**src/rtl/op_scheduler.sv**
```systemverilog
// Command FIFO and one-at-a-time sequencer in front of the FHE op controller.
// Optional watchdog on the RUN wait is enabled by defining SCHED_TIMEOUT_EN.
module op_scheduler #(
  parameter int ADDR_WIDTH     = 10,
  parameter int BIG_N          = 30,
  parameter int TAG_WIDTH      = 4,
  parameter int FIFO_DEPTH     = 4,
  parameter int PTR_WIDTH      = 2,
  parameter int TIMEOUT_CYCLES = 1023
) (
  input  logic                  clk,
  input  logic                  rst_n,
  input  logic                  cmd_valid,
  output logic                  cmd_ready,
  input  logic [1:0]            cmd_opcode,
  input  logic [ADDR_WIDTH-1:0] cmd_op1_addr,
  input  logic [ADDR_WIDTH-1:0] cmd_op2_addr,
  input  logic [ADDR_WIDTH-1:0] cmd_out_addr,
  input  logic [BIG_N-1:0]      cmd_noise,
  input  logic [TAG_WIDTH-1:0]  cmd_tag,
  output logic                  ctl_config_en,
  output logic [1:0]            ctl_opcode,
  output logic [ADDR_WIDTH-1:0] ctl_op1_base_addr,
  output logic [ADDR_WIDTH-1:0] ctl_op2_base_addr,
  output logic [ADDR_WIDTH-1:0] ctl_out_base_addr,
  output logic [BIG_N-1:0]      ctl_noise,
  input  logic                  ctl_done,
  output logic                  cpl_valid,
  output logic [TAG_WIDTH-1:0]  cpl_tag,
  output logic                  cpl_error,
  output logic                  busy,
  output logic [PTR_WIDTH:0]    fifo_count
);

  localparam int ENTRY_W = 2 + 3 * ADDR_WIDTH + BIG_N + TAG_WIDTH;
  localparam logic [PTR_WIDTH-1:0] PTR_ONE = 1;
  localparam logic [PTR_WIDTH:0]   CNT_ONE = 1;
  localparam logic [PTR_WIDTH:0]   CNT_FULL = (PTR_WIDTH + 1)'(FIFO_DEPTH);

  typedef enum logic [2:0] {
    S_IDLE,
    S_CONFIG,
    S_SETTLE,
    S_RUN,
    S_CPL
  } state_t;

  state_t r_state;
  state_t w_state_nxt;

  logic [ENTRY_W-1:0]   r_mem [FIFO_DEPTH];
  logic [PTR_WIDTH-1:0] r_wr_ptr;
  logic [PTR_WIDTH-1:0] r_rd_ptr;
  logic [PTR_WIDTH:0]   r_count;
  logic [TAG_WIDTH-1:0] r_run_tag;

  logic               w_full;
  logic               w_empty;
  logic               w_push;
  logic               w_pop;
  logic               w_timeout;
  logic [ENTRY_W-1:0] w_wr_entry;
  logic [ENTRY_W-1:0] w_rd_entry;

  assign w_full     = (r_count == CNT_FULL);
  assign w_empty    = (r_count == '0);
  assign w_push     = cmd_valid && !w_full;
  assign w_wr_entry = {cmd_opcode, cmd_op1_addr, cmd_op2_addr, cmd_out_addr,
                       cmd_noise, cmd_tag};
  assign w_rd_entry = r_mem[r_rd_ptr];

  // Storage carries no reset; occupancy is tracked by r_count alone.
  always_ff @(posedge clk) begin
    if (w_push) begin
      r_mem[r_wr_ptr] <= w_wr_entry;
    end
  end

  always_ff @(posedge clk) begin
    if (!rst_n) begin
      r_wr_ptr <= '0;
      r_rd_ptr <= '0;
      r_count  <= '0;
    end else begin
      if (w_push) begin
        r_wr_ptr <= r_wr_ptr + PTR_ONE;
      end
      if (w_pop) begin
        r_rd_ptr <= r_rd_ptr + PTR_ONE;
      end
      case ({w_push, w_pop})
        2'b10:   r_count <= r_count + CNT_ONE;
        2'b01:   r_count <= r_count - CNT_ONE;
        default: r_count <= r_count;
      endcase
    end
  end

  always_ff @(posedge clk) begin
    if (!rst_n) begin
      r_state <= S_IDLE;
    end else begin
      r_state <= w_state_nxt;
    end
  end

  always_comb begin
    w_state_nxt = r_state;
    w_pop       = 1'b0;
    case (r_state)
      S_IDLE: begin
        if (!w_empty) begin
          w_pop       = 1'b1;
          w_state_nxt = S_CONFIG;
        end
      end
      S_CONFIG: w_state_nxt = S_SETTLE;
      // The controller's stale done may still be visible here.
      S_SETTLE: w_state_nxt = S_RUN;
      S_RUN: begin
        if (ctl_done || w_timeout) begin
          w_state_nxt = S_CPL;
        end
      end
      S_CPL: begin
        if (!w_empty) begin
          w_pop       = 1'b1;
          w_state_nxt = S_CONFIG;
        end else begin
          w_state_nxt = S_IDLE;
        end
      end
      default: w_state_nxt = S_IDLE;
    endcase
  end

  // Command fields stay stable from one pop to the next.
  always_ff @(posedge clk) begin
    if (!rst_n) begin
      ctl_opcode        <= '0;
      ctl_op1_base_addr <= '0;
      ctl_op2_base_addr <= '0;
      ctl_out_base_addr <= '0;
      ctl_noise         <= '0;
      r_run_tag         <= '0;
    end else if (w_pop) begin
      {ctl_opcode, ctl_op1_base_addr, ctl_op2_base_addr, ctl_out_base_addr,
       ctl_noise, r_run_tag} <= w_rd_entry;
    end
  end

`ifdef SCHED_TIMEOUT_EN
  localparam int WD_W = $clog2(TIMEOUT_CYCLES + 1);
  localparam logic [WD_W-1:0] WD_ONE  = 1;
  localparam logic [WD_W-1:0] WD_LAST = WD_W'(TIMEOUT_CYCLES - 1);

  logic [WD_W-1:0] r_wdog;
  logic            r_err;

  // Expires on the edge at which the count would reach TIMEOUT_CYCLES.
  assign w_timeout = (r_wdog == WD_LAST);

  always_ff @(posedge clk) begin
    if (!rst_n) begin
      r_wdog <= '0;
      r_err  <= 1'b0;
    end else begin
      if (r_state == S_SETTLE) begin
        r_wdog <= '0;
      end else if (r_state == S_RUN && !ctl_done) begin
        r_wdog <= r_wdog + WD_ONE;
      end
      r_err <= (r_state == S_RUN) && !ctl_done && w_timeout;
    end
  end

  assign cpl_error = (r_state == S_CPL) && r_err;
`else
  // No watchdog: RUN waits for done indefinitely; the parameter stays referenced.
  assign w_timeout = (TIMEOUT_CYCLES < 0);
  assign cpl_error = 1'b0;
`endif

  assign cmd_ready     = !w_full;
  assign ctl_config_en = (r_state == S_CONFIG);
  assign cpl_valid     = (r_state == S_CPL);
  assign cpl_tag       = r_run_tag;
  assign busy          = (r_state != S_IDLE) || !w_empty;
  assign fifo_count    = r_count;

endmodule

```
**config.mk**
```make
export PLATFORM = ihp-sg13g2
export DESIGN_NAME = op_scheduler
export DESIGN_NICKNAME = d
export VERILOG_FILES = /design/src/rtl/op_scheduler.sv
export SDC_FILE = /design/constraint.sdc
export NUM_CORES = 1
export LEC_CHECK = 0
export BUFFER_PORTS_ARGS = -buffer_cell sg13g2_buf_4
export CAP_MARGIN = 40
export CORE_ASPECT_RATIO = 1.4
export CORE_MARGIN = 35
export CORE_UTILIZATION = 34
export DETAILED_ROUTE_END_ITERATION = 16
export REMOVE_ABC_BUFFERS = 1
export SETUP_SLACK_MARGIN = 0.1
export SLEW_MARGIN = 20
export SYNTH_ARGS = -nofsm -noshare
export SYNTH_HDL_FRONTEND = slang
export SYNTH_SLANG_ARGS = --single-unit
```
**constraint.sdc**
```tcl
create_clock -name clk -period 1.5 [get_ports clk]
set_clock_uncertainty 0.1 [all_clocks]
set_input_delay 0.075 -clock clk [delete_from_list [all_inputs] [get_ports clk]]
set_output_delay 0.075 -clock clk [all_outputs]
set_load 0.01 [all_outputs]
```
Word level (Yosys, flattened, before mapping) --
Memory sizes are Yosys's and may differ from the RTL's. A register that Yosys moved wholly into a read port is not among the register bits. Cells that the tools add are included.
Operators by class: add/sub/neg operators 4, equal/unequal tests 9, multiplexer cells 9, reductions and logical operators 11
Operator list (count):
- $pmux W3 S5 | 1
- $eq A3 B2 Y1 const B | 2
- $eq A3 B3 Y1 const B | 2
- $logic_not A3 Y1 | 2
- $mux W3 | 2
- $pmux W3 S2 | 1
- $mux W1 | 5
- $add A2 B1 Y2 const B | 2
- $ne A2 B2 Y1 const B | 2
- $add A3 B1 Y3 const B | 1
- $eq A3 B1 Y1 const B | 1
- $logic_not A1 Y1 | 3
- $reduce_bool A3 Y1 | 1
- $sub A3 B1 Y3 const B | 1
- $eq A2 B1 Y1 const B | 1
- $eq A2 B2 Y1 const B | 1
- $reduce_and A2 Y1 | 1
- $reduce_bool A2 Y1 | 1
- $reduce_or A2 Y1 | 1
- $logic_and A1 B1 Y1 | 1
- $logic_or A1 B1 Y1 | 1
Word-level totals: flip-flop bits (word level) 10, memory bits (writable) 264, input port bits 70, output and inout port bits 74, logic and storage cells 38, memories 1
Memory list:
- r_mem | depth 4, width 66, rd ports 1, clocked after Yosys merged registers in 1, wr ports 1, RTL line 51 | logic [ENTRY_W-1:0] r_mem [FIFO_DEPTH];

Logic depth before layout (Yosys ltp) --
Gate-level depths: netlist of the first run.
depth in word-level cells 5, mapped depth 8, gate-level depth less buffers 4

Worst setup path before layout of the first run --
No wires, ideal clock.
kind register -> register, from reg r_count[0], in the netlist fifo_count[0], to mem r_mem[3][25] (netlist name), library setup time 0.122 ns, data arrival time 1.041 ns, setup slack 0.237 ns, cell stages (with the launch flop) 9, clock period less this slack 1.263 ns, path through dfrbpq_1 buf_16 nor2_2 a21oi_2 and3_1 buf_8 buf_16 buf_16 mux2_1
On the way: longest elaborated chain between the ends 5
Ends and longest elaborated chain:
- start: declaration | RTL line 54 | logic [PTR_WIDTH:0] r_count;
- start signal: assignment | RTL line 92 | 2'b10: r_count <= r_count + CNT_ONE;
- start signal: assignment | RTL line 93 | 2'b01: r_count <= r_count - CNT_ONE;
- start signal: assignment | RTL line 94 | default: r_count <= r_count;
- $eq A3 B3 Y1 | RTL line 65 | assign w_full = (r_count == CNT_FULL);
- $logic_not A1 Y1 | RTL line 67 | assign w_push = cmd_valid && !w_full;
- $logic_and A1 B1 Y1 | RTL line 67
- $mux W1 | RTL line 74 | if (w_push) begin
- $mux W1 (implied by the code) | RTL line 75 | r_mem[r_wr_ptr] <= w_wr_entry;
- end: declaration | RTL line 51
Every way passes these cells.

Worst setup path after layout of the first run --
from in cmd_valid, to mem r_mem[3][54] (netlist name)
On the way: longest elaborated chain between the ends 3
Ends and longest elaborated chain:
- start: declaration | RTL line 13 | input logic cmd_valid,
- $logic_and A1 B1 Y1 | RTL line 67
- $mux W1 | RTL line 74
- $mux W1 (implied by the code) | RTL line 75
Every way passes these cells.

==> metrics.txt, run 1 <==
outcome finished, final reports clean; type of the worst setup path primary input to flop; period utilization 90.2%; HPWL reported at the end of detailed placement 37,300 um; Site Rows 88; Area growth, synth to finish 28.6%; Clk pwr share 26.2%; Critical R2R Launch r_state[0]$_SDFFE_PN0P_; element type at the critical path end flop; Avg WL per Cell 31.1 um; worst reg2reg setup slack 170 ps; Place WS 103 ps; Max-Cap Viols 0; Slew @ Worst Pin 267 ps; die width 311 um; hold crit path type flop to flop; final worst slack 147 ps; Fin. Hold Viols 0; ANT cells 0; Critical Path Sink r_mem[3][54]$_DFFE_PP_; Setup-failing EPs final 0; worst path arrival time 1410 ps; Inst Count DP 1,455; Sequential Power Share 54.4%; filler instances 4,455; drt drc 0; Synth area leader dfrbpq_1; Crit. Startpoint cmd_valid; CTS tree built; drt pass-1 iters 4; initial antenna violation count 0; vias per cell 5.43; #FFs+latches synth 340; port bufs 142; Mapped Cells 929; highest ir drop seen on vdd 9.07 mV; min Tclk post-route 1350 ps; die area 126,000 um2; post-route cell area 35,400 um2; vias in the first global route 9,951; routability cong. 0.521; H-tree depth 3; Reg area 16,700 um2; syn_area_per_cell 29.6 um2; # Post-CTS Setup Buffers 0; Internal 0.0257 W; RSZ-0062 raised after global routing true; required time of the critical path 1560 ps; switching share of total power 18.6%; fraction of layout cells with a size suffix above 1 17.4%; largest net degree at the start of global routing 9; area of the core 80,000 um2; initial core utilization 34.4%; R2R depth 5; GRT Overall Usage 5.12%; mapped cell area 27,500 um2; P_leak 3080 nW; DP Area 31,600 um2; switching pwr 0.00588 W; maximum clock frequency 0.739 GHz; final non-filler cell total 1,584; CP Launch Type primary input; Logic pwr share 19.4%; final WL 49,200 um; Pwr Total 0.0316 W; Layout Nets 1,650; worst rel slew slack 89.4%; first-pass GRT wire length 75,100 um; total number of vias 8,606; CP Max Fanout 8; area of the multi-input gates 9300 um2; later-pin clock latency in the skew report 270 ps; CTS clock-pin slew for the worst setup and hold paths 20 ps; number of nets with antenna violations after routing 0; CTS Buf Count 52; Seq/Total Area, Yosys 60.5%; clock sink count 340; worst r2r dst fifo_count[2]$_SDFFE_PN0P_; Pwr Density 893 nW/um2; Yosys top cell area share 60.5%; number of buffers on the longest clock path 3; Ys Warns 1; top cells by area, synth dfrbpq_1 (60%), mux2_1 (17%), mux4_1 (9.1%); initial drt markers 273; post-synthesis cell type count 32; Die Ht 407 um; Slew Limit Fails 0; boundary pin count 144; Tap Count 0; max-fanout violation count 0; grt ovf 0; main flop type after synthesis dfrbpq_1; clk root buf buf_16
==> layout make-up <==
type                    instances  share of cell area [%]
flip-flops and latches        340                    47.0
multi-input cells             514                    26.2
repair buffers                325                    12.3
clock buffers                  57                    7.30
tie cells                     341                    6.99
inverters                       6                  0.0922
clock inverters                 1                  0.0307
==> critical path, stage by stage <==
cell           delay (ps)
dlygate4sd3_1         350
buf_4                 100
inv_1                  50
a21oi_2               140
and3_2                210
buf_8                 100
buf_2                 170
mux2_1                190
==> synthesized netlist by cell type (2+ instances only) <==
library cell and instances:
buf_4 11, buf_2 11, buf_8 19, buf_16 17
nor3_2 2, xnor2_1 4, mux2_2 6, nor2_2 3
a21o_1 66, and2_1 69, nand2b_1 2, nand3b_1 3
dfrbpq_1 340, a21oi_1 3, inv_1 6, o21ai_1 4
mux2_1 259, nand3_1 4, nor2_1 10, a221oi_1 2
buf_1 9, nand2_1 4, mux4_1 66
==> timing repair <==
item / CTS / global route
endpoints found under the hold margin: 271 / 0
hold buffers: 71 / 0
endpoints found under the setup margin: 11 / 98
gates cloned: 0 / 0
gates resized for setup: 2 / 17
==> metal layers <==
metal	GRT usage [%]	wire length (um)	vias up
Metal4	0	288	0
Metal5	0	0	-
Metal1	-	-	4696
Metal2	11.8	25300	3878
Metal3	8.91	23700	32
==> worst min-delay path by stage <==
| stage | start | to | slack (ps) | depth (start not counted) |
|---|---|---|---|---|
| 2_1_floorplan | rst_n | r_state[0]$_SDFFE_PN0P_ | 60 | 2 |
| 3_3_place_gp | rst_n | fifo_count[2]$_SDFFE_PN0P_ | 160 | 3 |
| 3_5_place_dp | ctl_done | r_state[2]$_SDFFE_PN0P_ | 160 | 3 |
| 4_1_cts | ctl_op1_base_addr[1]$_SDFFE_PN0P_ | ctl_op1_base_addr[1]$_SDFFE_PN0P_ | 210 | 1 |
| 5_1_grt | ctl_noise[13]$_SDFFE_PN0P_ | ctl_noise[13]$_SDFFE_PN0P_ | 220 | 1 |
| 6_report | ctl_op1_base_addr[8]$_SDFFE_PN0P_ | ctl_op1_base_addr[8]$_SDFFE_PN0P_ | 210 | 1 |
==> layout by cell type, fill, tap and decap left out, types with 33 or more instances in the layout <==
cell type,netlist,routed
a21o_1,66,66
dfrbpq_1,340,340
mux4_1,66,66
tiehi,1,340
buf_16,17,57
buf_2,11,33
buf_4,11,159
buf_1,9,53
dlygate4sd3_1,0,71
mux2_1,259,259
and2_1,69,69
==> power groups by stage <==
stage / logic [W] / registers (W) / clock network (W)
after floorplan: 0.00397 / 0.0173 / 0
after global placement: 0.00602 / 0.0173 / 0
after detailed placement: 0.00607 / 0.0174 / 0
after CTS: 0.00625 / 0.0173 / 0.00840
after global routing: 0.00668 / 0.0175 / 0.00873
final: 0.00613 / 0.0172 / 0.00828
==> state kept, by name, indices dropped and copies added (netlist names) <==
| signal | cells |
|---|---|
| cpl_tag | 4 |
| ctl_op1_base_addr | 10 |
| ctl_out_base_addr | 10 |
| r_state | 3 |
| r_wr_ptr | 2 |
| ctl_op2_base_addr | 10 |
| ctl_noise | 30 |
| r_mem | 264 |
| r_rd_ptr | 2 |
| ctl_opcode | 2 |
| fifo_count | 3 |
==> through the flow <==
stage	util [%]	setup TNS, ps	hold slack, ps
after global routing	44.3	0	220
after floorplan	-	-378180	59.6
after detailed placement	39.5	0	165
after CTS	44.2	0	213
after global placement	39.5	0	163
final	44.3	0	209
==> kinds of logic after synthesis <==
logic type                after synthesis  synth area share [%]
AOI/OAI and AO/OA                      76                  3.43
xor gates and xnor gates                5                 0.264
buffers and inverters                  73                  5.73
other                                   2                0.0527
and+or+nand+nor                       102                  3.42
DFF                                   340                  60.5
muxes                                 331                  26.6
Note: power is estimated with default switching activity, not from simulation.
==> run 2: changes to the inputs <==
--- a/config.mk
+++ b/config.mk
@@ -11,7 +11,6 @@
 export CORE_MARGIN = 35
 export CORE_UTILIZATION = 34
 export DETAILED_ROUTE_END_ITERATION = 16
-export REMOVE_ABC_BUFFERS = 1
 export SETUP_SLACK_MARGIN = 0.1
 export SLEW_MARGIN = 20
 export SYNTH_ARGS = -nofsm -noshare
==> run 2 against run 1 <==
Against the previous run:
- clock power increased by 0.5%
- clock-buffer cell count is 1 higher
- flip-flop and latch count is the same
- core utilization barely moved
- total power is 0.35% higher
- die area stayed put
- worst setup slack better by 18 ps
- non-clock buffer count is 4 lower
- critical endpoint is now r_mem[1][6]$_DFFE_PP_
- design area about the same
- global-route usage about the same
- final cell count down 0.19%
- register-to-register slack about the same
==> metrics.txt, run 2 (same netlist as run 1, synthesis figures left out) <==
Slew @ Worst Pin 315 ps; Slowest cell on crit path dfrbpq_1; Layout Nets 1,646; Buf/Inv on CP 3; die width 311 um; CTS clock-pin slew for the worst setup and hold paths 30 ps; commonest non-fill, non-tap cell in the layout tiehi; biggest regs r_mem: 264 flops, ctl_noise: 30 flops; Pwr Total 0.0317 W; element type at the critical path end flop; port bufs 142; first-pass GRT wire length 74,500 um; P_leak 3080 nW; number of nets with antenna violations after routing 0; initial core utilization 34.4%; clk root buf buf_16; type of the worst setup path flop to flop; final core occ 44.3%; ANT cells 0; number of buffers on the longest clock path 3; CP most frequent cell buf_2; maximum clock frequency 0.749 GHz; vias in the first global route 9,718; final WL 49,400 um; DR WL Metal4 183 um; Slew Limit Fails 0; initial drt markers 280; CTS tree built; area of the core 80,000 um2; vias per cell 5.33; Largest Register r_mem; total number of vias 8,429; Metal2 Wirelength 26,400 um; routability cong. 0.511; CTS Buf Count 52; GRT Overall Usage 5.13%; max FFs per register 264; clock sink count 340; Detail Route Metal3 WL 22,800 um; delay-heaviest family, CP buffers and inverters; grt ovf 0; CP Max Fanout 8; Pwr Density 895 nW/um2; die area 126,000 um2; period utilization 89.0%; setup TNS 0 ps; required time of the critical path 1560 ps; outcome finished, final reports clean; leading cell types in the layout, fill and taps excluded tiehi (340), dfrbpq_1 (339), mux2_1 (259), buf_4 (158), dlygate4sd3_1 (70); Fin. Hold Viols 0; Die Ht 407 um; Area growth, synth to finish 28.7%; Site Rows 88; drt drc 0; max-fanout violation count 0; Avg WL per Cell 31.2 um; fraction of layout cells with a size suffix above 1 18.1%; largest net degree at the start of global routing 9; highest ir drop seen on vdd 15.6 mV; CP Launch Type flop; later-pin clock latency in the skew report 280 ps; Max-Cap Viols 0; worst path arrival time 1390 ps; boundary pin count 144; HPWL reported at the end of detailed placement 38,200 um; Setup-failing EPs final 0; initial antenna violation count 0; Crit path largest cell delay 220 ps; CP Cell Sequence nor2_2 > a21oi_2 > nand3b_1 > buf_4 > buf_2 > buf_2 > mux2_1; H-tree depth 3; hold crit path type flop to flop; min Tclk post-route 1330 ps; RSZ-0062 raised after global routing true; Tap Count 0; drt pass-1 iters 5; worst rel slew slack 87.5%
==> run 2: through the flow <==
step	hold WS (ps)	cells	setup WS (ps)	cell area [um2]
2_1_floorplan	59.6	1268	237	30000
3_3_place_gp	153	1447	136	31600
3_5_place_dp	158	1447	93.8	31600
4_1_cts	213	1576	101	35300
5_1_grt	220	1581	81.8	35400
6_report	209	1581	166	35400
==> run 2: path summary, 6_finish.rpt <==
path | start | endpoint | slack [ps] | cells past startpoint
worst max-delay path | fifo_count[0]$_SDFFE_PN0P_ | r_mem[1][6]$_DFFE_PP_ | 170 | 7
worst max register to register | fifo_count[0]$_SDFFE_PN0P_ | r_mem[1][6]$_DFFE_PP_ | 170 | 7
worst min-delay path | ctl_out_base_addr[2]$_SDFFE_PN0P_ | ctl_out_base_addr[2]$_SDFFE_PN0P_ | 210 | 1
worst min register to register | ctl_out_base_addr[2]$_SDFFE_PN0P_ | ctl_out_base_addr[2]$_SDFFE_PN0P_ | 210 | 1
==> run 2: power by group <==
group | internal [W] | switching [W] | total (W)
registers | 0.0162 | 0.00103 | 0.0172
clock network | 0.00557 | 0.00275 | 0.00832
logic | 0.00403 | 0.00214 | 0.00617
==> run 2: layer usage <==
layer | track usage [%] | part of all wire (%) | vias up
Metal1 | - | - | 4683
Metal2 | 12.3 | 53 | 3724
Metal3 | 8.63 | 46 | 22
Metal4 | 0 | 0.37 | 0
Metal5 | 0 | 0 | -
==> run 2: repair_timing <==
| action | CTS | global route |
|---|---|---|
| endpoints found under the hold margin | 272 | 0 |
| hold buffers | 70 | 0 |
| setup endpoints to repair | 16 | 236 |
| pin swaps | 1 | 5 |
| gates resized for setup | 2 | 18 |
| setup buffers | 0 | 5 |
==> run 2: area by class of cell <==
type / instances / area [um2]
sequential: 340 / 16700
clock buffer: 58 / 2610
tie: 341 / 2470
fill: 4466 / 44600
timing repair buffer: 321 / 4370
clock inverter: 1 / 5.44
inverter: 6 / 32.7
multi-input combinational: 514 / 9300
==> run 3: changes to the inputs <==
--- a/config.mk
+++ b/config.mk
@@ -7,7 +7,7 @@
 export LEC_CHECK = 0
 export BUFFER_PORTS_ARGS = -buffer_cell sg13g2_buf_4
 export CAP_MARGIN = 40
-export CORE_ASPECT_RATIO = 1.4
+export CORE_ASPECT_RATIO = 0.5
 export CORE_MARGIN = 35
 export CORE_UTILIZATION = 34
 export DETAILED_ROUTE_END_ITERATION = 16
==> run 3 against run 2 <==
Against the previous run:
- flip-flop and latch count unchanged
- wire length fell by 4.0%
- core utilization increased by 0.30 points
- sequential share of layout area increased by 0.23 points
- final cell count shrank 0.19%
- global-route usage fell by 0.41 points
- design area shrank 0.48%
- total power decreased by 0.63%
- clock power is 1% lower
- die area increased by 1.5%
- sequential power hardly changed
- critical endpoint is now r_mem[3][35]$_DFFE_PP_
- largest cell class unchanged
==> metrics.txt, run 3 (same netlist as run 1, synthesis figures left out) <==
total number of vias 8,387; Worst Hold Depth 1; maximum clock frequency 0.736 GHz; CTS Buf Count 52; port bufs 142; Critical R2R Launch fifo_count[0]$_SDFFE_PN0P_; die area 128,000 um2; Site Rows 52; setup TNS 0 ps; Setup-failing EPs final 0; first-pass GRT wire length 71,200 um; largest net degree at the start of global routing 9; CP Cell Sequence dlygate4sd3_1 > buf_4 > inv_1 > a21oi_2 > and3_1 > buf_8 > buf_2 > mux2_1; die width 472 um; highest ir drop seen on vdd 9.24 mV; vias per cell 5.31; required time of the critical path 1550 ps; number of buffers on the longest clock path 3; Area growth, synth to finish 28.1%; initial drt markers 305; R2R depth 6; Layout Nets 1,644; clk root buf buf_16; CP Launch Type primary input; vias in the first global route 9,512; worst r2r dst r_mem[2][3]$_DFFE_PP_; CTS clock-pin slew for the worst setup and hold paths 20 ps; HPWL reported at the end of detailed placement 36,100 um; filler instances 4,384; Tap Count 0; later-pin clock latency in the skew report 270 ps; period utilization 90.5%; Fin. Hold Viols 0; fraction of layout cells with a size suffix above 1 17.2%; biggest regs r_mem: 264 flops, ctl_noise: 30 flops; Max-Cap Viols 0; drt pass-1 iters 4; Die Ht 271 um; DP Area 31,500 um2; Slew Limit Fails 0; Detail Route Metal3 WL 18,100 um; element type at the critical path end flop; CTS tree built; max FFs per register 264; boundary pin count 144; initial antenna violation count 0; P_leak 3030 nW; worst reg2reg setup slack 170 ps; clock sink count 340; area of the core 79,100 um2; Pwr Density 894 nW/um2; DR WL Metal4 336 um; type of the worst setup path primary input to flop; RSZ-0062 raised after global routing true; grt ovf 0; Avg WL per Cell 30.1 um; initial core utilization 34.8%; final WL 47,400 um; post-route cell area 35,300 um2; outcome finished, final reports clean; worst rel slew slack 88.8%; Slowest cell on crit path dlygate4sd3_1; Worst Hold Endpoint ctl_out_base_addr[2]$_SDFFE_PN0P_; CP Max Fanout 8; number of nets with antenna violations after routing 0; hold_sp ctl_out_base_addr[2]$_SDFFE_PN0P_; min Tclk post-route 1360 ps; Crit path largest cell delay 360 ps; max-fanout violation count 0; worst path arrival time 1400 ps; leading cell types in the layout, fill and taps excluded tiehi (340), dfrbpq_1 (339), mux2_1 (259), buf_4 (153), dlygate4sd3_1 (70); hold crit path type flop to flop; drt drc 0; H-tree depth 3; ANT cells 0; routability cong. 0.463; GRT Overall Usage 4.72%; Slew @ Worst Pin 281 ps; Metal2 Wirelength 29,000 um; Largest Register r_mem; commonest non-fill, non-tap cell in the layout tiehi
==> run 3: worst max path at each step <==
stage / startpoint / to / slack [ps] / cells after the start
after floorplan: fifo_count[0]$_SDFFE_PN0P_ / r_mem[3][25]$_DFFE_PP_ / 240 / 8
after global placement: fifo_count[2]$_SDFFE_PN0P_ / ctl_out_base_addr[9]$_SDFFE_PN0P_ / 80 / 6
after detailed placement: fifo_count[2]$_SDFFE_PN0P_ / ctl_out_base_addr[3]$_SDFFE_PN0P_ / 110 / 6
after CTS: cmd_valid / r_mem[3][64]$_DFFE_PP_ / 130 / 8
after global routing: fifo_count[1]$_SDFFE_PN0P_ / r_mem[2][9]$_DFFE_PP_ / 90 / 6
final: cmd_valid / r_mem[3][35]$_DFFE_PP_ / 140 / 8
==> run 3: final cells by class <==
type	count	area, um2	area share [%]
clock inverters	1	10.9	0.0309
clock buffers	57	2590	7.33
repair buffers	319	4220	12.0
inverters	6	32.7	0.0926
multi-input cells	514	9290	26.3
flip-flops and latches	340	16700	47.2
tie cells	341	2470	7.02
==> run 3: timing repair <==
item	CTS	global route
endpoints found under the setup margin	1	133
gates resized for setup	1	14
hold endpoints to repair	271	0
setup buffers	0	2
hold buffers	70	0
==> run 3: worst max-delay path: cells and delay by family <==
kind	cells	cell delay, ps
buffers and inverters	5	790
and+or+nand+nor	1	210
muxes	1	190
AOI/OAI and AO/OA	1	140
==> run 3: per-layer routing <==
layer	up-vias	GRT usage (%)	share of wire (%)
Metal1	4668	-	-
Metal4	0	0	0.71
Metal5	-	0	0
Metal2	3673	12.7	61
Metal3	46	6.82	38
==> run 3: through the flow <==
stage | hold slack, ps | util [%] | instances | total power (W) | worst slack [ps]
global route | 215 | 44.6 | 1578 | 0.0327 | 85.1
global placement | 155 | 39.8 | 1448 | 0.0233 | 81.8
floorplan | 59.6 | - | 1268 | 0.0214 | 237
finish | 207 | 44.6 | 1578 | 0.0315 | 142
CTS | 211 | 44.6 | 1576 | 0.0318 | 128
detailed placement | 156 | 39.8 | 1448 | 0.0234 | 112
==> run 3: report_power, final <==
| group | switching, W | internal (W) |
|---|---|---|
| clock | 0.00271 | 0.00553 |
| sequential | 0.00101 | 0.0162 |
| combinational | 0.00210 | 0.00397 |
| total | 0.00582 | 0.0257 |
